## src/rtl/alu_pipe_if.sv

```systemverilog
// Issue/result bus for alu_pipe: issue handshake, operands, and registered result/flags.
interface alu_pipe_if #(
    parameter int WIDTH = 16,
    parameter int IMMW  = 5,
    parameter int TAGW  = 3
);
    logic                   in_valid;
    logic                   in_ready;
    logic [11:0]            alusignals;
    logic [WIDTH-1:0]       op1;
    logic [WIDTH-1:0]       op2;
    logic [IMMW-1:0]        immx;
    logic                   isimmediate;
    logic [TAGW-1:0]        rd;
    logic                   out_valid;
    logic                   out_ready;
    logic [WIDTH-1:0]       aluresult;
    logic [TAGW+WIDTH-1:0]  rdval;
    logic                   flag_eq;
    logic                   flag_gt;
    logic                   busy;

    modport master (
        output in_valid, alusignals, op1, op2, immx, isimmediate, rd, out_ready,
        input  in_ready, out_valid, aluresult, rdval, flag_eq, flag_gt, busy
    );

    modport slave (
        input  in_valid, alusignals, op1, op2, immx, isimmediate, rd, out_ready,
        output in_ready, out_valid, aluresult, rdval, flag_eq, flag_gt, busy
    );
endinterface

```

## src/rtl/alu_pipe.sv

```systemverilog
// Single-issue ALU with one-entry output register, compare flags and a multi-cycle multiplier.
module alu_pipe #(
    parameter int WIDTH   = 16,
    parameter int IMMW    = 5,
    parameter int TAGW    = 3,
    parameter int MUL_LAT = 2
) (
    input  logic       clk,
    input  logic       rst,
    alu_pipe_if.slave  bus
);
    localparam int CW = $clog2(MUL_LAT + 1);
    localparam logic [WIDTH-1:0] SH_LIM = WIDTH'(WIDTH);

    typedef enum logic [0:0] {S_IDLE = 1'b0, S_MUL = 1'b1} state_t;
    typedef enum logic [3:0] {
        OP_ADD = 4'd0, OP_SUB = 4'd1, OP_CMP = 4'd2, OP_MUL = 4'd3,
        OP_OR  = 4'd4, OP_AND = 4'd5, OP_NOT = 4'd6, OP_MOV = 4'd7,
        OP_LSL = 4'd8, OP_LSR = 4'd9, OP_ASR = 4'd10, OP_NOP = 4'd11
    } op_t;

    state_t            state_r, state_nxt_s;
    logic [CW-1:0]     cnt_r, cnt_nxt_s;
    logic [WIDTH-1:0]  mul_a_r, mul_b_r;
    logic [TAGW-1:0]   mul_tag_r;
    logic [WIDTH-1:0]  res_r;
    logic [TAGW-1:0]   tag_r;
    logic              out_valid_r, flag_eq_r, flag_gt_r;

    logic [WIDTH-1:0]  b_s, alu_s, wr_data_s;
    logic [TAGW-1:0]   wr_tag_s;
    op_t               op_s;
    logic              in_ready_s, fire_s, single_s, shamt_big_s, mul_done_s, wr_s;

    assign b_s        = bus.isimmediate ? {{(WIDTH-IMMW){bus.immx[IMMW-1]}}, bus.immx} : bus.op2;
    assign in_ready_s = !rst && (state_r == S_IDLE) && (!out_valid_r || bus.out_ready);
    assign fire_s     = bus.in_valid && in_ready_s;

    assign bus.in_ready  = in_ready_s;
    assign bus.busy      = (state_r == S_MUL);
    assign bus.out_valid = out_valid_r;
    assign bus.aluresult = res_r;
    assign bus.rdval     = {tag_r, res_r};
    assign bus.flag_eq   = flag_eq_r;
    assign bus.flag_gt   = flag_gt_r;

    // Priority decode: the lowest set select bit wins; bit 11 or no bits is a nop.
    always_comb begin
        op_s = OP_NOP;
        casez (bus.alusignals)
            12'b????_????_???1: op_s = OP_ADD;
            12'b????_????_??10: op_s = OP_SUB;
            12'b????_????_?100: op_s = OP_CMP;
            12'b????_????_1000: op_s = OP_MUL;
            12'b????_???1_0000: op_s = OP_OR;
            12'b????_??10_0000: op_s = OP_AND;
            12'b????_?100_0000: op_s = OP_NOT;
            12'b????_1000_0000: op_s = OP_MOV;
            12'b???1_0000_0000: op_s = OP_LSL;
            12'b??10_0000_0000: op_s = OP_LSR;
            12'b?100_0000_0000: op_s = OP_ASR;
            default:            op_s = OP_NOP;
        endcase
    end

    // Single-cycle datapath; single_s marks ops that write the output register.
    always_comb begin
        alu_s       = '0;
        single_s    = 1'b1;
        shamt_big_s = (b_s >= SH_LIM);
        case (op_s)
            OP_ADD:  alu_s = bus.op1 + b_s;
            OP_SUB:  alu_s = bus.op1 - b_s;
            OP_OR:   alu_s = bus.op1 | b_s;
            OP_AND:  alu_s = bus.op1 & b_s;
            OP_NOT:  alu_s = ~bus.op1;
            OP_MOV:  alu_s = b_s;
            OP_LSL:  alu_s = shamt_big_s ? '0 : (bus.op1 << b_s);
            OP_LSR:  alu_s = shamt_big_s ? '0 : (bus.op1 >> b_s);
            OP_ASR:  alu_s = shamt_big_s ? {WIDTH{bus.op1[WIDTH-1]}} : WIDTH'($signed(bus.op1) >>> b_s);
            default: begin
                alu_s    = '0;
                single_s = 1'b0;
            end
        endcase
    end

    // Multiply FSM next state: count down from MUL_LAT-1, finish when the counter reads zero.
    always_comb begin
        state_nxt_s = state_r;
        cnt_nxt_s   = cnt_r;
        mul_done_s  = 1'b0;
        case (state_r)
            S_IDLE: begin
                if (fire_s && (op_s == OP_MUL)) begin
                    state_nxt_s = S_MUL;
                    cnt_nxt_s   = CW'(MUL_LAT - 1);
                end else begin
                    state_nxt_s = S_IDLE;
                end
            end
            S_MUL: begin
                if (cnt_r == '0) begin
                    mul_done_s  = 1'b1;
                    state_nxt_s = S_IDLE;
                end else begin
                    cnt_nxt_s   = cnt_r - CW'(1);
                end
            end
            default: begin
                state_nxt_s = S_IDLE;
                cnt_nxt_s   = '0;
            end
        endcase
    end

    // Output register write select; a finishing multiply can never collide with an issue.
    always_comb begin
        wr_s      = 1'b0;
        wr_data_s = '0;
        wr_tag_s  = '0;
        if (mul_done_s) begin
            wr_s      = 1'b1;
            wr_data_s = mul_a_r * mul_b_r;
            wr_tag_s  = mul_tag_r;
        end else if (fire_s && single_s) begin
            wr_s      = 1'b1;
            wr_data_s = alu_s;
            wr_tag_s  = bus.rd;
        end else begin
            wr_s      = 1'b0;
        end
    end

    // FSM state and countdown register.
    always_ff @(posedge clk) begin
        if (rst) begin
            state_r <= S_IDLE;
            cnt_r   <= '0;
        end else begin
            state_r <= state_nxt_s;
            cnt_r   <= cnt_nxt_s;
        end
    end

    // Operand latch, result register, valid tracking and compare flags.
    always_ff @(posedge clk) begin
        if (rst) begin
            mul_a_r     <= '0;
            mul_b_r     <= '0;
            mul_tag_r   <= '0;
            res_r       <= '0;
            tag_r       <= '0;
            out_valid_r <= 1'b0;
            flag_eq_r   <= 1'b0;
            flag_gt_r   <= 1'b0;
        end else begin
            if (fire_s && (op_s == OP_MUL)) begin
                mul_a_r   <= bus.op1;
                mul_b_r   <= b_s;
                mul_tag_r <= bus.rd;
            end
            if (wr_s) begin
                res_r       <= wr_data_s;
                tag_r       <= wr_tag_s;
                out_valid_r <= 1'b1;
            end else if (bus.out_ready) begin
                out_valid_r <= 1'b0;
            end
            if (fire_s && (op_s == OP_CMP)) begin
                flag_eq_r <= (bus.op1 == b_s);
                flag_gt_r <= ($signed(bus.op1) > $signed(b_s));
            end
        end
    end
endmodule

```

## src/flat_wrapper.sv

```systemverilog
// flat-port wrapper written by rule: the top's interface ports become plain ports
module alu_pipe_flat 
#(
    parameter int WIDTH   = 16,
    parameter int IMMW    = 5,
    parameter int TAGW    = 3,
    parameter int MUL_LAT = 2
)
  (clk, rst, bus_in_valid, bus_alusignals, bus_op1, bus_op2, bus_immx, bus_isimmediate, bus_rd, bus_out_ready, bus_in_ready, bus_out_valid, bus_aluresult, bus_rdval, bus_flag_eq, bus_flag_gt, bus_busy);
  alu_pipe_if #(.WIDTH(WIDTH), .IMMW(IMMW), .TAGW(TAGW)) bus_i ();
  input  logic clk;
  input  logic rst;
  input wire logic [$bits(bus_i.in_valid)-1:0] bus_in_valid;
  input wire logic [$bits(bus_i.alusignals)-1:0] bus_alusignals;
  input wire logic [$bits(bus_i.op1)-1:0] bus_op1;
  input wire logic [$bits(bus_i.op2)-1:0] bus_op2;
  input wire logic [$bits(bus_i.immx)-1:0] bus_immx;
  input wire logic [$bits(bus_i.isimmediate)-1:0] bus_isimmediate;
  input wire logic [$bits(bus_i.rd)-1:0] bus_rd;
  input wire logic [$bits(bus_i.out_ready)-1:0] bus_out_ready;
  output wire logic [$bits(bus_i.in_ready)-1:0] bus_in_ready;
  output wire logic [$bits(bus_i.out_valid)-1:0] bus_out_valid;
  output wire logic [$bits(bus_i.aluresult)-1:0] bus_aluresult;
  output wire logic [$bits(bus_i.rdval)-1:0] bus_rdval;
  output wire logic [$bits(bus_i.flag_eq)-1:0] bus_flag_eq;
  output wire logic [$bits(bus_i.flag_gt)-1:0] bus_flag_gt;
  output wire logic [$bits(bus_i.busy)-1:0] bus_busy;
  assign bus_i.in_valid = bus_in_valid;
  assign bus_i.alusignals = bus_alusignals;
  assign bus_i.op1 = bus_op1;
  assign bus_i.op2 = bus_op2;
  assign bus_i.immx = bus_immx;
  assign bus_i.isimmediate = bus_isimmediate;
  assign bus_i.rd = bus_rd;
  assign bus_i.out_ready = bus_out_ready;
  assign bus_in_ready = bus_i.in_ready;
  assign bus_out_valid = bus_i.out_valid;
  assign bus_aluresult = bus_i.aluresult;
  assign bus_rdval = bus_i.rdval;
  assign bus_flag_eq = bus_i.flag_eq;
  assign bus_flag_gt = bus_i.flag_gt;
  assign bus_busy = bus_i.busy;
  alu_pipe #(.WIDTH(WIDTH), .IMMW(IMMW), .TAGW(TAGW), .MUL_LAT(MUL_LAT)) u_core (.clk(clk), .rst(rst), .bus(bus_i));
endmodule
```

## config.mk

```make
export PLATFORM = asap7
export DESIGN_NAME = alu_pipe_flat
export DESIGN_NICKNAME = d
export VERILOG_FILES = /design/src/rtl/alu_pipe_if.sv /design/src/rtl/alu_pipe.sv /design/src/flat_wrapper.sv
export SDC_FILE = /design/constraint.sdc
export NUM_CORES = 1
export LEC_CHECK = 0
export BUFFER_PORTS_ARGS = -buffer_cell BUFx2_ASAP7_75t_R
export CAP_MARGIN = 20
export CORE_MARGIN = 2.5
export CORE_UTILIZATION = 35
export CORNER = TC
export CTS_CLUSTER_SIZE = 12
export DETAILED_ROUTE_END_ITERATION = 10
export MAX_ROUTING_LAYER = M5
export SYNTH_ARGS = -nofsm -noshare
export SYNTH_HDL_FRONTEND = slang
export SYNTH_SLANG_ARGS = --single-unit
```

## constraint.sdc

```tcl
# times in ps, capacitances in fF
create_clock -name clk -period 1650 [get_ports clk]
set_input_delay 330 -clock clk [delete_from_list [all_inputs] [get_ports clk]]
set_output_delay 330 -clock clk [all_outputs]
set_load 2 [all_outputs]
```

; Yosys cells after proc, flatten, opt, wreduce, memory -nomap -nowiden
; Cells that the tools add are included.
[totals]
register_bits = 60
input_bits = 57
out_inout_bits = 40
word_cells = 83
[op_classes]
add_sub_neg = 3
mul = 1
magnitude_cmp = 2
n_eq_ne = 23
shift = 3
muxes = 23
bitwise_logic = 4
n_reduce_logical = 14
[ops]
columns = op, count
row1 = case mux 16 bit (9 select lines), 1
row2 = two-way mux 16 bit, 6
row3 = case mux 4 bit (11 select lines), 1
row4 = adder 16 bit, 1
row5 = bitwise AND 16 bit, 1
row6 = == test 16 bit, 1
row7 = == test 4 x 3 -> 1 bit (second input constant), 4
row8 = == test 4 bit (second input constant), 4
row9 = greater-or-equal comparator 16 x 5 -> 1 bit (second input constant), 1
row10 = greater-than comparator 16 bit, 1
row11 = multiplier 16 x 16 -> 16 bit, 1
row12 = inverter 16 bit, 1
row13 = OR 16 bit, 1
row14 = left shift 16 x 16 -> 16 bit, 1
row15 = right shift 16 x 16 -> 16 bit, 1
row16 = >>> shifter 16 x 16 -> 16 bit, 1
row17 = subtractor 16 bit, 1
row18 = == test 11 bit (second input constant), 1
row19 = == test 10 bit (second input constant), 1
row20 = == test 9 bit (second input constant), 1
row21 = two-way mux 1 bit, 9
row22 = OR reduction 9 bit, 1
row23 = == test 4 x 2 -> 1 bit (second input constant), 2
row24 = == test 8 bit (second input constant), 1
row25 = other kinds (20), 29

; Depth between registers and ports, before layout
; Gate-level depths: netlist of the first run.
[depth]
depth_word = 9
ltp_mapped = 29
ltp_nobuf = 26

; Worst setup path after synthesis of the first run
; No wires, ideal clock.
[synth_path]
path_kind = input-to-reg
start = in bus_isimmediate
end = reg u_core.res_r[15] (netlist: u_core.bus.aluresult[15])
setup_ps = 7.2
arrival_time_ps = 1097.2
required_time_ps = 1642.8
slack_ps = 545.6
path_stages = 29
n_path_buf = 3
cell_sequence = BUFx6f AND2x2 AOI21x1 INVx1 BUFx2 BUFx2 FAx1 INVx1 FAx1 MAJx2 MAJx2 MAJx2 MAJx2 MAJx2 OAI21x1 MAJx2 MAJx2 FAx1 INVx1 FAx1 INVx1 MAJx2 MAJx2 FAx1 AO222x2 AO21x1 AOI221x1 AO31x2 AOI21x1
[synth_between]
elab_chain_cells = 6
elab_cells_between_ends = 15
classes_between = add/sub: 2 / order compare: 1 / shift: 3 / mux: 7 / bitwise: 2
[synth_lines]
columns = item, line
row1 = "start, declared", flat_wrapper.sv:18  ; input wire logic [$bits(bus_i.isimmediate)-1:0] bus_isimmediate;
row2 = two-way mux 16 bit *, alu_pipe.sv:35  ; assign b_s = bus.isimmediate ? {{(WIDTH-IMMW){bus.immx[IMMW-1]}}, bus.immx} : bus.op2;
row3 = via u_core.b_s[1], alu_pipe.sv:30  ; logic [WIDTH-1:0] b_s, alu_s, wr_data_s;
row4 = "greater-or-equal comparator 16 x 5 -> 1 bit, or another cell as far along", alu_pipe.sv:70  ; shamt_big_s = (b_s >= SH_LIM);
row5 = "two-way mux 16 bit, on equally long branches", "alu_pipe.sv:80, alu_pipe.sv:78, alu_pipe.sv:79"
row6 = case mux 16 bit (9 select lines) *, alu_pipe.sv:71  ; case (op_s)
row7 = two-way mux 16 bit *, alu_pipe.sv:126  ; end else if (fire_s && single_s) begin
row8 = two-way mux 16 bit *, alu_pipe.sv:122  ; if (mul_done_s) begin
row9 = "end signal, assigned", alu_pipe.sv:164  ; res_r <= wr_data_s;
row10 = "end, declared", alu_pipe.sv:26  ; logic [WIDTH-1:0] res_r;
; Mark *: on every way through the listed nets, which the timed path passes. The rest lies on a longest branch.
; A chain may end at the register's enable or synchronous reset.

; Final worst setup path of the first run
[layout_path]
start = in bus_isimmediate
end = reg u_core.res_r[15] (netlist: u_core.bus.aluresult[15])
[layout_between]
elab_chain_cells = 6
elab_cells_between_ends = 15
classes_between = add/sub: 2 / order compare: 1 / shift: 3 / mux: 7 / bitwise: 2
[layout_lines]
columns = item, line
row1 = two-way mux 16 bit *, alu_pipe.sv:35
row2 = "greater-or-equal comparator 16 x 5 -> 1 bit, or another cell as far along", alu_pipe.sv:70
row3 = "two-way mux 16 bit, on equally long branches", "alu_pipe.sv:80, alu_pipe.sv:78, alu_pipe.sv:79"
row4 = case mux 16 bit (9 select lines) *, alu_pipe.sv:71
row5 = two-way mux 16 bit *, alu_pipe.sv:126
row6 = two-way mux 16 bit *, alu_pipe.sv:122
; Every way passes the cells marked *; elsewhere a longest branch is shown, timed or not.

==> results.txt, run 1 <==
----------------------------------------------------
[Worst hold path]
  Hold Path Class ... register to register
  HP Start ... u_core.bus.flag_eq
  Hold Path Depth ... 1
  Worst Hold Path EP ... u_core.bus.flag_eq

[Critical path]
  Largest stage delay on the critical path ... 85 ps
  Req. time, crit path ... 1696 ps
  Worst reg2reg path endpoint ... u_core.bus.aluresult[14]
  Top cell family by delay on the critical path ... adder cells
  Type of element capturing the critical path ... register
  FF-to-FF Start ... u_core.mul_b_r[2]
  Worst-path maximum fanout ... 41
  Crit path max-delay cell type ... INVx1_ASAP7_75t_R
  CP Buf/Inv Count ... 8
  CP Launch Type ... input pin
  Path depth of the worst reg2reg path ... 20
  Slack of the worst reg-to-reg path ... 716 ps
  Critical Path AT ... 1302 ps
  CP most frequent cell ... MAJx2_ASAP7_75t_R
  WS Path Type ... input pin to register

[Clock network]
  Number of clock sinks seen by CTS ... 60
  Number of hold-repair buffers added at the cts stage ... 0
  Max Buffers Root-to-Sink ... 2
  Reg clk slew, reported paths ... 15 ps
  Latest clock arrival within the worst-skew pair ... 53 ps
  Number of buffers added for setup after CTS ... 0
  Root buffer selected by CTS ... BUFx8_ASAP7_75t_R
  Number of H-tree levels ... 3
  Post-CTS Resized ... 0
  Clock tree from TritonCTS ... done
  TritonCTS buffer count ... 9

[Detailed routing]
  Wire length after detailed routing ... 4350 µm
  Via density per instance ... 7.98
  Drt initial violations ... 455
  Remaining number of nets flagged by the antenna check after routing ... 0
  Number of search-and-repair iterations in the first detailed-routing pass ... 5
  Routed wire per std cell ... 2.73 µm
  DRC violation count after routing ... 0
  Detail Route M4 WL ... 405 µm
  Vias after detailed routing ... 12700
  Uppermost layer routed ... M5
  M3 routed WL ... 2170 µm
  DRT M2 WL ... 1580 µm

[Logic synthesis]
  Number of register bits inferred by synthesis ... 60
  Synthesized Nets ... 1595
  Library cell occupying the most area in the post-synthesis netlist ... FAx1_ASAP7_75t_R
  Library cells used by synthesis ... 42
  Sequential-to-total area share from yosys stat ... 10.9%
  Cell count after synthesis ... 1450
  Warnings, synthesis ... 1
  Synth top area share ... 11.2%
  Cell area after synthesis ... 161 µm²
  Mean post-synth cell area ... 0.111 µm²
  Ranking of synthesized cells by area ... FAx1_ASAP7_75t_R 11%, DFFHQNx1_ASAP7_75t_R 11%, XNOR2x2_ASAP7_75t_R 8.7%

[Timing]
  Number of setup violations in the final report ... 0
  Normalized max-slew margin ... 28.0%
  Final worst-path cycle share ... 76.1%
  Transition at the pin with the smallest max-transition slack ... 231 ps
  Setup slack after layout ... 394 ps
  Skew final ... 2.85 ps
  Maximum clock frequency ... 0.796 GHz
  Worst hold margin ... 58.5 ps
  Unrepaired setup endpoints after global routing ... false
  Final Slew Violations ... 0
  Setup tns final ... 0 ps
  Final hold viol count ... 0
  Post-route minimum period ... 1256 ps

[Power]
  Maximum ir drop on the vdd rail ... 0.487 mV
  Leakage Power ... 155 nW
  Power per unit of standard cell area ... 998 nW/µm²

[Floorplanning]
  Die Outline Area ... 698 µm²
  Overall die width ... 26.4 µm
  Standard-cell row count ... 78
  Initial Utilization ... 35.7%
  Vert. Die Dim ... 26.4 µm
  Core Box Area ... 450 µm²
  Number of primary I/O pins ... 97

[Global routing]
  Total track usage ... 9.39%
  Global-route wire length before repair ... 6490 µm
  Overflow left after global routing ... 0
  Maximum number of pins on one net before global-route repair ... 68
  Via count of the first global-routing pass ... 11400

[Finish]
  Layout Area Growth over Synthesis ... 3.31%
  Post-layout net count ... 1577
  Final Instance Area ... 166 µm²
  Fraction of final layout cells with drive strength greater than 1 ... 37.9%
  Ant. Diodes ... 0
  Cell Count, Final, Fillers Out ... 1593

[Place]
  Placed inst area ... 163 µm²
  Final weighted congestion of routability-driven global placement ... 0.649
  Worst slack after detailed placement ... 347 ps
  Detailed Place HPWL ... 3490 µm
  Count of buffers inserted at the top-level ports ... 95
  Total instance count after detailed placement ... 1577

[Run]
  Max cap viols ... 0

[Run status]
  Outcome ... completed

----------------------------------------------------
==> sequential cells by signal (all words and copies together) (netlist names) <==
signal                count
u_core.mul_tag_r          3
u_core.mul_b_r           16
u_core.bus.aluresult     16
u_core.cnt_r              2
u_core.bus.busy           1
u_core.bus.out_valid      1
u_core.bus.flag_eq        1
u_core.tag_r              3
u_core.mul_a_r           16
u_core.bus.flag_gt        1
==> cell usage in the layout, fill, tap and decap left out, drive strengths merged, types with 54 or more instances in the layout <==
cell type / count
FA: 88
DFFHQN: 60
AO21: 115
XNOR2: 87
OA211: 76
INV: 198
OR2: 54
NAND2: 79
AND2: 55
NOR2: 142
OA21: 62
BUF: 116
==> how the worst max path moves through the flow <==
| stage | start | end | slack [ps] | depth (start not counted) |
|---|---|---|---|---|
| CTS | bus_isimmediate | u_core.bus.aluresult[15] | 402 | 29 |
| global placement | bus_isimmediate | u_core.bus.aluresult[15] | 348 | 29 |
| floorplan | bus_isimmediate | u_core.bus.aluresult[15] | 546 | 29 |
| finish | bus_isimmediate | u_core.bus.aluresult[15] | 394 | 29 |
| global route | bus_isimmediate | u_core.bus.aluresult[15] | 353 | 29 |
| detailed placement | bus_isimmediate | u_core.bus.aluresult[15] | 347 | 29 |
==> routing by layer <==
layer	vias up	track usage [%]
M2	7179	16.1
M6	0	-
M3	789	15.0
M7	-	-
M1	4633	-
M4	110	1.51
M5	0	2.30
==> Yosys cell counts <==
master,number
AO21x1_ASAP7_75t_R,115
FAx1_ASAP7_75t_R,88
AND5x1_ASAP7_75t_R,1
AOI211x1_ASAP7_75t_R,4
INVx1_ASAP7_75t_R,193
AO222x2_ASAP7_75t_R,9
XNOR2x2_ASAP7_75t_R,87
OA31x2_ASAP7_75t_R,2
NAND2x1_ASAP7_75t_R,79
AO22x1_ASAP7_75t_R,20
OR3x1_ASAP7_75t_R,34
AO32x1_ASAP7_75t_R,15
AND3x1_ASAP7_75t_R,36
DFFHQNx1_ASAP7_75t_R,60
INVx2_ASAP7_75t_R,2
XOR2x2_ASAP7_75t_R,31
BUFx3_ASAP7_75t_R,6
OA33x2_ASAP7_75t_R,1
BUFx6f_ASAP7_75t_R,1
AO31x2_ASAP7_75t_R,2
AO221x1_ASAP7_75t_R,35
OR5x1_ASAP7_75t_R,7
BUFx2_ASAP7_75t_R,125
AOI22x1_ASAP7_75t_R,5
OA221x2_ASAP7_75t_R,1
NOR2x1_ASAP7_75t_R,141
OA22x2_ASAP7_75t_R,3
NOR2x2_ASAP7_75t_R,1
AOI221x1_ASAP7_75t_R,1
OA21x2_ASAP7_75t_R,62
OR4x1_ASAP7_75t_R,16
MAJx2_ASAP7_75t_R,36
OAI22x1_ASAP7_75t_R,3
AOI21x1_ASAP7_75t_R,17
AND2x2_ASAP7_75t_R,54
NOR3x1_ASAP7_75t_R,2
AO211x2_ASAP7_75t_R,4
AND2x4_ASAP7_75t_R,1
AND4x1_ASAP7_75t_R,7
OR2x2_ASAP7_75t_R,54
OAI21x1_ASAP7_75t_R,13
OA211x2_ASAP7_75t_R,76
==> area by class of cell <==
| class | instances | area, µm² |
|---|---|---|
| fill | 2249 | 284 |
| multi-input combinational | 1063 | 125 |
| sequential | 60 | 17.5 |
| inverter | 195 | 8.56 |
| timing repair buffer | 103 | 7.63 |
| tap | 156 | 4.55 |
| clock buffer | 13 | 2.68 |
| clock inverter | 3 | 0.248 |
==> power by group <==
group	leakage [nW]	total (W)	internal, W	switching (W)
combinational	138	0.0000668	0.0000312	0.0000354
clock	4.14	0.0000519	0.0000336	0.0000183
sequential	13.2	0.0000470	0.0000453	0.00000177
==> worst register-to-register path, delay by kind of cell, from the launching register on <==
kind / cells / stage delay (ps)
fa+ha+maj: 11 / 552
flops: 1 / 136
simple gates: 2 / 76
compound gates: 3 / 67
buf+inv: 3 / 60
xor+xnor: 1 / 31
==> per-stage QoR <==
step | util [%] | power, W
2_1_floorplan | - | 0.000105
3_3_place_gp | 36.2 | 0.000114
4_1_cts | 36.9 | 0.000166
5_1_grt | 36.9 | 0.000170
3_5_place_dp | 36.2 | 0.000115
6_report | 36.9 | 0.000166
==> cells by family after synthesis <==
kind of cell	count (synthesis)	share of synthesized area [%]
compound gates	388	27.7
xor+xnor	118	11.8
fa+ha+maj	124	14.1
buf+inv	327	11.4
flops	60	10.9
simple gates	433	24.1
(Power assumes the default switching activity.)
==> inputs of run 2 (changes only) <==
==> constraint.sdc (replaced) <==
# times in ps, capacitances in fF
create_clock -name clk -period 1275 [get_ports clk]
set_input_delay 255 -clock clk [delete_from_list [all_inputs] [get_ports clk]]
set_output_delay 255 -clock clk [all_outputs]
set_load 2 [all_outputs]
==> run 2 against run 1 <==
Register-to-register slack lost 390 ps. Combinational power is 30% higher. Critical endpoint unchanged. Largest cell class unchanged. Die area unchanged. Via count shrank 0.90%.
==> results.txt, run 2 (synthesis results as in run 1) <==
----------------------------------------------------
[Run status]
  Outcome ... completed

[Floorplanning]
  Number of primary I/O pins ... 97 (unchanged)
  Core Box Area ... 450 µm² (unchanged)
  Die Outline Area ... 698 µm² (unchanged)
  Vert. Die Dim ... 26.4 µm (unchanged)
  Initial Utilization ... 35.7% (unchanged)
  Standard-cell row count ... 78 (unchanged)
  Overall die width ... 26.4 µm (unchanged)

[Run]
  Max cap viols ... 0 (unchanged)

[Timing]
  Final hold viol count ... 0 (unchanged)
  Post-route minimum period ... 1041 ps
  Worst hold margin ... 58.3 ps (-0.221 ps)
  Final worst-path cycle share ... 81.6%
  Normalized max-slew margin ... 24.5% (-3.4 points)
  Final Slew Violations ... 0 (unchanged)
  Setup tns final ... 0 ps (unchanged)
  Transition at the pin with the smallest max-transition slack ... 241 ps (+10.9 ps)
  Unrepaired setup endpoints after global routing ... false
  Skew final ... 4.56 ps (+1.71 ps)
  Maximum clock frequency ... 0.961 GHz
  Number of setup violations in the final report ... 0 (unchanged)

[Clock network]
  Number of H-tree levels ... 3 (unchanged)
  Max Buffers Root-to-Sink ... 2 (unchanged)
  Number of hold-repair buffers added at the cts stage ... 0 (unchanged)
  TritonCTS buffer count ... 9 (unchanged)
  Root buffer selected by CTS ... BUFx8_ASAP7_75t_R
  Number of clock sinks seen by CTS ... 60 (unchanged)
  Number of buffers added for setup after CTS ... 0 (unchanged)
  Post-CTS Resized ... 0 (unchanged)
  Reg clk slew, reported paths ... 17 ps (+2 ps)
  Clock tree from TritonCTS ... done
  Latest clock arrival within the worst-skew pair ... 54 ps (about the same)

[Detailed routing]
  DRT M2 WL ... 1560 µm (-1.3%)
  Via density per instance ... 7.90 (-0.96%)
  Drt initial violations ... 410 (-9.9%)
  M3 routed WL ... 2200 µm (+1.4%)
  Detail Route M4 WL ... 415 µm (+2.5%)
  Wire length after detailed routing ... 4370 µm (+0.32%)
  Remaining number of nets flagged by the antenna check after routing ... 0 (unchanged)
  DRC violation count after routing ... 0 (unchanged)
  Number of search-and-repair iterations in the first detailed-routing pass ... 6 (+1)
  Vias after detailed routing ... 12600 (-0.90%)
  Routed wire per std cell ... 2.74 µm (+0.26%)

[Finish]
  Layout Area Growth over Synthesis ... 3.48%
  Post-layout net count ... 1578 (+0.063%)
  Utilization of the core after routing ... 36.9% (+0.061 points)
  Filler instances ... 2227 (-0.98%)
  Most common cell after layout, fill and taps aside ... INVx1_ASAP7_75t_R
  Ant. Diodes ... 0 (unchanged)
  Fraction of final layout cells with drive strength greater than 1 ... 38.0% (+0.043 points)
  Most frequent cells in the layout ... 193 x INVx1_ASAP7_75t_R, 141 x NOR2x1_ASAP7_75t_R, 115 x AO21x1_ASAP7_75t_R

[Power]
  Portion of total power attributed to sequential cells ... 27.7% (-0.7 points)
  Sw power ... 0.0000725 W (+31%)
  Part of the total power dissipated in the clock network ... 32.7% (+1.4 points)
  Cell internal power dissipation ... 0.000147 W (+33%)
  Combinational group share of total power ... 39.6% (-0.7 points)
  Power per unit of standard cell area ... 1320 nW/µm² (+32%)
  Maximum ir drop on the vdd rail ... 0.561 mV (+15%)
  Leakage Power ... 156 nW (+0.23%)
  Switching portion of total power ... 33.0% (-0.41 points)

[Place]
  Detailed Place HPWL ... 3510 µm (+0.63%)
  Final weighted congestion of routability-driven global placement ... 0.640 (-1.3%)
  Count of buffers inserted at the top-level ports ... 95 (unchanged)

[Global routing]
  Via count of the first global-routing pass ... 11600 (+1.2%)
  Overflow left after global routing ... 0 (unchanged)
  Global-route wire length before repair ... 6550 µm (+0.92%)
  Total track usage ... 9.45% (+0.060 points)
  Maximum number of pins on one net before global-route repair ... 70 (+2.9%)

[Critical path]
  Worst-path maximum fanout ... 23 (-44%)
  Path depth of the worst reg2reg path ... 21 (+5.0%)
  WS Path Type ... input pin to register
  Type of element capturing the critical path ... register
  Req. time, crit path ... 1320 ps (-376 ps)
  Slack of the worst reg-to-reg path ... 323 ps (-393 ps)
  CP Launch Type ... input pin
  Worst reg2reg path endpoint ... u_core.bus.aluresult[14]
  FF-to-FF Start ... u_core.mul_a_r[0]
  Start point of the critical path ... bus_isimmediate
  Critical Path AT ... 1086 ps (-216 ps)

[Worst hold path]
  Worst Hold Path EP ... u_core.bus.flag_eq
  HP Start ... u_core.bus.flag_eq
  Hold Path Depth ... 1 (unchanged)
  Hold Path Class ... register to register

----------------------------------------------------
## run 2: changes by cell type in the layout (fill, tap and decap cells not counted)
cell	before	now
INVx5_ASAP7_75t_R	1	0
BUFx3_ASAP7_75t_R	8	9
BUFx4f_ASAP7_75t_R	2	0
INVx3_ASAP7_75t_R	2	1
INVx6_ASAP7_75t_R	0	1
BUFx2_ASAP7_75t_R	95	96
BUFx10_ASAP7_75t_R	0	2
## run 2: worst max path at each step
| stage | endpoint | slack (ps) | depth (start not counted) |
|---|---|---|---|
| finish | u_core.bus.aluresult[15] | 234 | 28 |
| global route | u_core.bus.aluresult[15] | 205 | 28 |
| CTS | u_core.bus.aluresult[15] | 238 | 28 |
| detailed placement | u_core.bus.aluresult[15] | 185 | 28 |
| global placement | u_core.bus.aluresult[15] | 193 | 28 |
| floorplan | u_core.bus.aluresult[15] | 246 | 29 |
## run 2: routing by layer
layer	up-vias	track usage [%]	share of wire [%]
M3	743	15.2	50
M6	0	-	0
M5	0	2.14	4.6
M7	-	-	0
M2	7108	16.2	36
M1	4635	-	-
M4	111	1.57	9.5
## run 2: metrics by stage
step	power (W)	cell area (µm²)	cells	worst slack, ps
2_1_floorplan	0.000135	161	1450	246
3_3_place_gp	0.000148	163	1578	193
3_5_place_dp	0.000149	163	1578	185
4_1_cts	0.000220	166	1594	238
5_1_grt	0.000225	166	1594	205
6_report	0.000219	166	1594	234
## run 2: critical path, stage by stage
cell	delay (ps)
BUFx2_ASAP7_75t_R	38
NAND2x1_ASAP7_75t_R	54
OAI21x1_ASAP7_75t_R	19
BUFx3_ASAP7_75t_R	41
AND2x2_ASAP7_75t_R	35
FAx1_ASAP7_75t_R	21
INVx1_ASAP7_75t_R	18
FAx1_ASAP7_75t_R	33
MAJx2_ASAP7_75t_R	37
MAJx2_ASAP7_75t_R	26
MAJx2_ASAP7_75t_R	25
MAJx2_ASAP7_75t_R	30
MAJx2_ASAP7_75t_R	27
OAI21x1_ASAP7_75t_R	12
MAJx2_ASAP7_75t_R	33
MAJx2_ASAP7_75t_R	30
FAx1_ASAP7_75t_R	21
INVx1_ASAP7_75t_R	25
FAx1_ASAP7_75t_R	36
INVx1_ASAP7_75t_R	20
MAJx2_ASAP7_75t_R	33
MAJx2_ASAP7_75t_R	30
FAx1_ASAP7_75t_R	46
AO222x2_ASAP7_75t_R	48
AO21x1_ASAP7_75t_R	25
AOI221x1_ASAP7_75t_R	20
AO31x2_ASAP7_75t_R	25
AOI21x1_ASAP7_75t_R	10
## run 2: final cells by class
class | count | area (µm²) | share of cell area (%)
repair buffers | 104 | 7.71 | 4.64
clock inverters | 2 | 0.190 | 0.114
clock buffers | 14 | 2.93 | 1.76
flip-flops and latches | 60 | 17.5 | 10.5
well taps | 156 | 4.55 | 2.74
inverters | 195 | 8.56 | 5.15
multi-input cells | 1063 | 125 | 75.1
## run 2: power by group through the flow
stage	clock [W]	combinational, W	sequential [W]
finish	0.0000717	0.0000869	0.0000609
floorplan	0	0.0000741	0.0000612
detailed placement	0	0.0000862	0.0000627
global route	0.0000741	0.0000900	0.0000610
global placement	0	0.0000857	0.0000627
CTS	0.0000723	0.0000863	0.0000609
==> inputs of run 3 (changes only) <==
==> constraint.sdc (replaced) <==
# times in ps, capacitances in fF
create_clock -name clk -period 970 [get_ports clk]
set_input_delay 194 -clock clk [delete_from_list [all_inputs] [get_ports clk]]
set_output_delay 194 -clock clk [all_outputs]
set_load 2 [all_outputs]
==> run 3 against run 2 <==
Worst setup slack worse by 160 ps. Sequential power up 30%. Worst hold slack better by 0.60 ps. Cell area up 0.72%. Global-route usage about the same. Largest cell class unchanged. Highest routed layer unchanged.
==> results.txt, run 3 (synthesis results as in run 1) <==
----------------------------------------------------
[Finish]
  Cell Count, Final, Fillers Out ... 1613 (+1.2%)
  Ant. Diodes ... 0 (unchanged)
  Most frequent cells in the layout ... 193 x INVx1_ASAP7_75t_R, 141 x NOR2x1_ASAP7_75t_R, 115 x AO21x1_ASAP7_75t_R
  Fraction of final layout cells with drive strength greater than 1 ... 38.8% (+0.81 points)
  Most common cell after layout, fill and taps aside ... INVx1_ASAP7_75t_R
  Post-layout net count ... 1597 (+1.2%)
  Final Instance Area ... 167 µm² (+0.72%)
  Layout Area Growth over Synthesis ... 4.23%

[Worst hold path]
  Hold Path Class ... register to register
  HP Start ... u_core.bus.flag_eq
  Worst Hold Path EP ... u_core.bus.flag_eq
  Hold Path Depth ... 1 (unchanged)

[Detailed routing]
  Via density per instance ... 7.91 (about the same)
  Remaining number of nets flagged by the antenna check after routing ... 0 (unchanged)
  Vias after detailed routing ... 12800 (+1.2%)
  Routed wire per std cell ... 2.71 µm (-0.91%)
  Drt initial violations ... 367 (-10%)
  Wire length after detailed routing ... 4380 µm (+0.27%)
  Number of search-and-repair iterations in the first detailed-routing pass ... 6 (unchanged)
  DRC violation count after routing ... 0 (unchanged)

[Critical path]
  CP Launch Type ... register
  Slack of the worst reg-to-reg path ... 76 ps (-247 ps)
  Largest stage delay on the critical path ... 132 ps (+78 ps)
  CP Cell Sequence ... BUFx3 -> NOR2x1 -> FAx1 -> INVx1 -> FAx1 -> NOR2x1 -> FAx1 -> INVx1 -> FAx1 -> INVx1 -> FAx1 -> MAJx2 -> MAJx2 -> MAJx2 -> MAJx2 -> MAJx2 -> MAJx2 -> XNOR2x2 -> OAI21x1 -> OA21x2 -> OA21x2
  Top cell family by delay on the critical path ... adder cells
  Critical path depth in cells ... 21 (-25%)
  Type of element capturing the critical path ... register
  Critical Path AT ... 935 ps (-151 ps)
  FF-to-FF Start ... u_core.mul_b_r[2]
  CP Buf/Inv Count ... 4 (-1)
  Crit path max-delay cell type ... FAx1_ASAP7_75t_R
  WS Path Type ... register to register
  Path depth of the worst reg2reg path ... 21 (unchanged)
  Worst-path maximum fanout ... 10 (-57%)
  CP most frequent cell ... MAJx2_ASAP7_75t_R
  Worst reg2reg path endpoint ... u_core.bus.aluresult[14]
  Req. time, crit path ... 1011 ps (-309 ps)

[Clock network]
  Root buffer selected by CTS ... BUFx8_ASAP7_75t_R
  Clock tree from TritonCTS ... done
  Number of H-tree levels ... 3 (unchanged)
  Number of clock sinks seen by CTS ... 60 (unchanged)
  Reg clk slew, reported paths ... 17 ps (about the same)
  Number of hold-repair buffers added at the cts stage ... 0 (unchanged)
  Latest clock arrival within the worst-skew pair ... 54 ps (about the same)
  Post-CTS Resized ... 0 (unchanged)
  Number of buffers added for setup after CTS ... 0 (unchanged)
  TritonCTS buffer count ... 9 (unchanged)
  Max Buffers Root-to-Sink ... 2 (unchanged)

[Floorplanning]
  Die Outline Area ... 698 µm² (unchanged)
  Number of primary I/O pins ... 97 (unchanged)
  Initial Utilization ... 35.7% (unchanged)
  Standard-cell row count ... 78 (unchanged)
  Overall die width ... 26.4 µm (unchanged)
  Core Box Area ... 450 µm² (unchanged)
  Vert. Die Dim ... 26.4 µm (unchanged)

[Timing]
  Post-route minimum period ... 894 ps
  Worst hold margin ... 58.9 ps (+0.600 ps)
  Unrepaired setup endpoints after global routing ... false
  Number of setup violations in the final report ... 0 (unchanged)
  Normalized max-slew margin ... 23.1% (-1.4 points)
  Transition at the pin with the smallest max-transition slack ... 246 ps (+4.58 ps)
  Setup tns final ... 0 ps (unchanged)
  Final worst-path cycle share ... 92.2%
  Setup slack after layout ... 75.8 ps (-159 ps)
  Final Slew Violations ... 0 (unchanged)
  Final hold viol count ... 0 (unchanged)
  Maximum clock frequency ... 1.12 GHz
  Skew final ... 4.35 ps (-0.206 ps)

[Power]
  Leakage Power ... 158 nW (+1.6%)
  Power per unit of standard cell area ... 1650 nW/µm² (+25%)
  Maximum ir drop on the vdd rail ... 0.785 mV (+40%)

[Global routing]
  Global-route M4 utilization ... 1.30% (-0.27 points)
  Busiest metal layer after global routing ... M2
  Maximum number of pins on one net before global-route repair ... 73 (+4.3%)
  Total track usage ... 9.46% (about the same)
  Global Route M2 Usage ... 16.2% (-0.053 points)
  GR M3 Demand/Resource ... 15.4% (+0.24 points)
  Via count of the first global-routing pass ... 11600 (+0.69%)
  Global-route wire length before repair ... 6570 µm (+0.32%)
  Overflow left after global routing ... 0 (unchanged)

[Place]
  Count of buffers inserted at the top-level ports ... 95 (unchanged)
  Detailed Place HPWL ... 3570 µm (+1.8%)
  Placed inst area ... 165 µm² (+1.0%)
  Final weighted congestion of routability-driven global placement ... 0.635 (-0.81%)
  Worst slack after detailed placement ... 32.2 ps (-152 ps)
  Total instance count after detailed placement ... 1597 (+1.2%)

[Run]
  Max cap viols ... 0 (unchanged)

[Run status]
  Outcome ... completed

----------------------------------------------------
run 3: cell type report:
cell class	count	area (µm²)
well taps	156	4.55
inverters	195	8.56
repair buffers	123	9.37
flip-flops and latches	60	17.5
clock buffers	12	2.33
clock inverters	4	0.321
fillers	2264	283
multi-input cells	1063	125
run 3: how the worst max path moves through the flow:
stage | start | endpoint | slack [ps]
floorplan | bus_isimmediate | u_core.bus.aluresult[15] | 2
global placement | bus_isimmediate | u_core.bus.aluresult[15] | 37
global route | u_core.mul_b_r[2] | u_core.bus.aluresult[14] | 37
CTS | u_core.mul_b_r[2] | u_core.bus.aluresult[14] | 70
detailed placement | bus_isimmediate | u_core.bus.aluresult[15] | 32
finish | u_core.mul_b_r[2] | u_core.bus.aluresult[14] | 76
run 3: stage by stage:
| stage | utilization (%) | power, W |
|---|---|---|
| floorplan | - | 0.000178 |
| global placement | 36.6 | 0.000196 |
| detailed placement | 36.6 | 0.000197 |
| CTS | 37.2 | 0.000276 |
| global route | 37.2 | 0.000283 |
| finish | 37.2 | 0.000276 |
run 3: power by group:
group | internal, W | total [W] | switching (W)
clock network | 0.0000497 | 0.0000813 | 0.0000315
logic | 0.0000539 | 0.000116 | 0.0000618
registers | 0.0000769 | 0.0000791 | 0.00000216
run 3: per-layer routing:
metal / share of wire (%) / wire [µm]
M3: 50 / 2190
M4: 9.5 / 418
M5: 4.5 / 195
M7: 0 / 0
M6: 0 / 0
M2: 36 / 1570
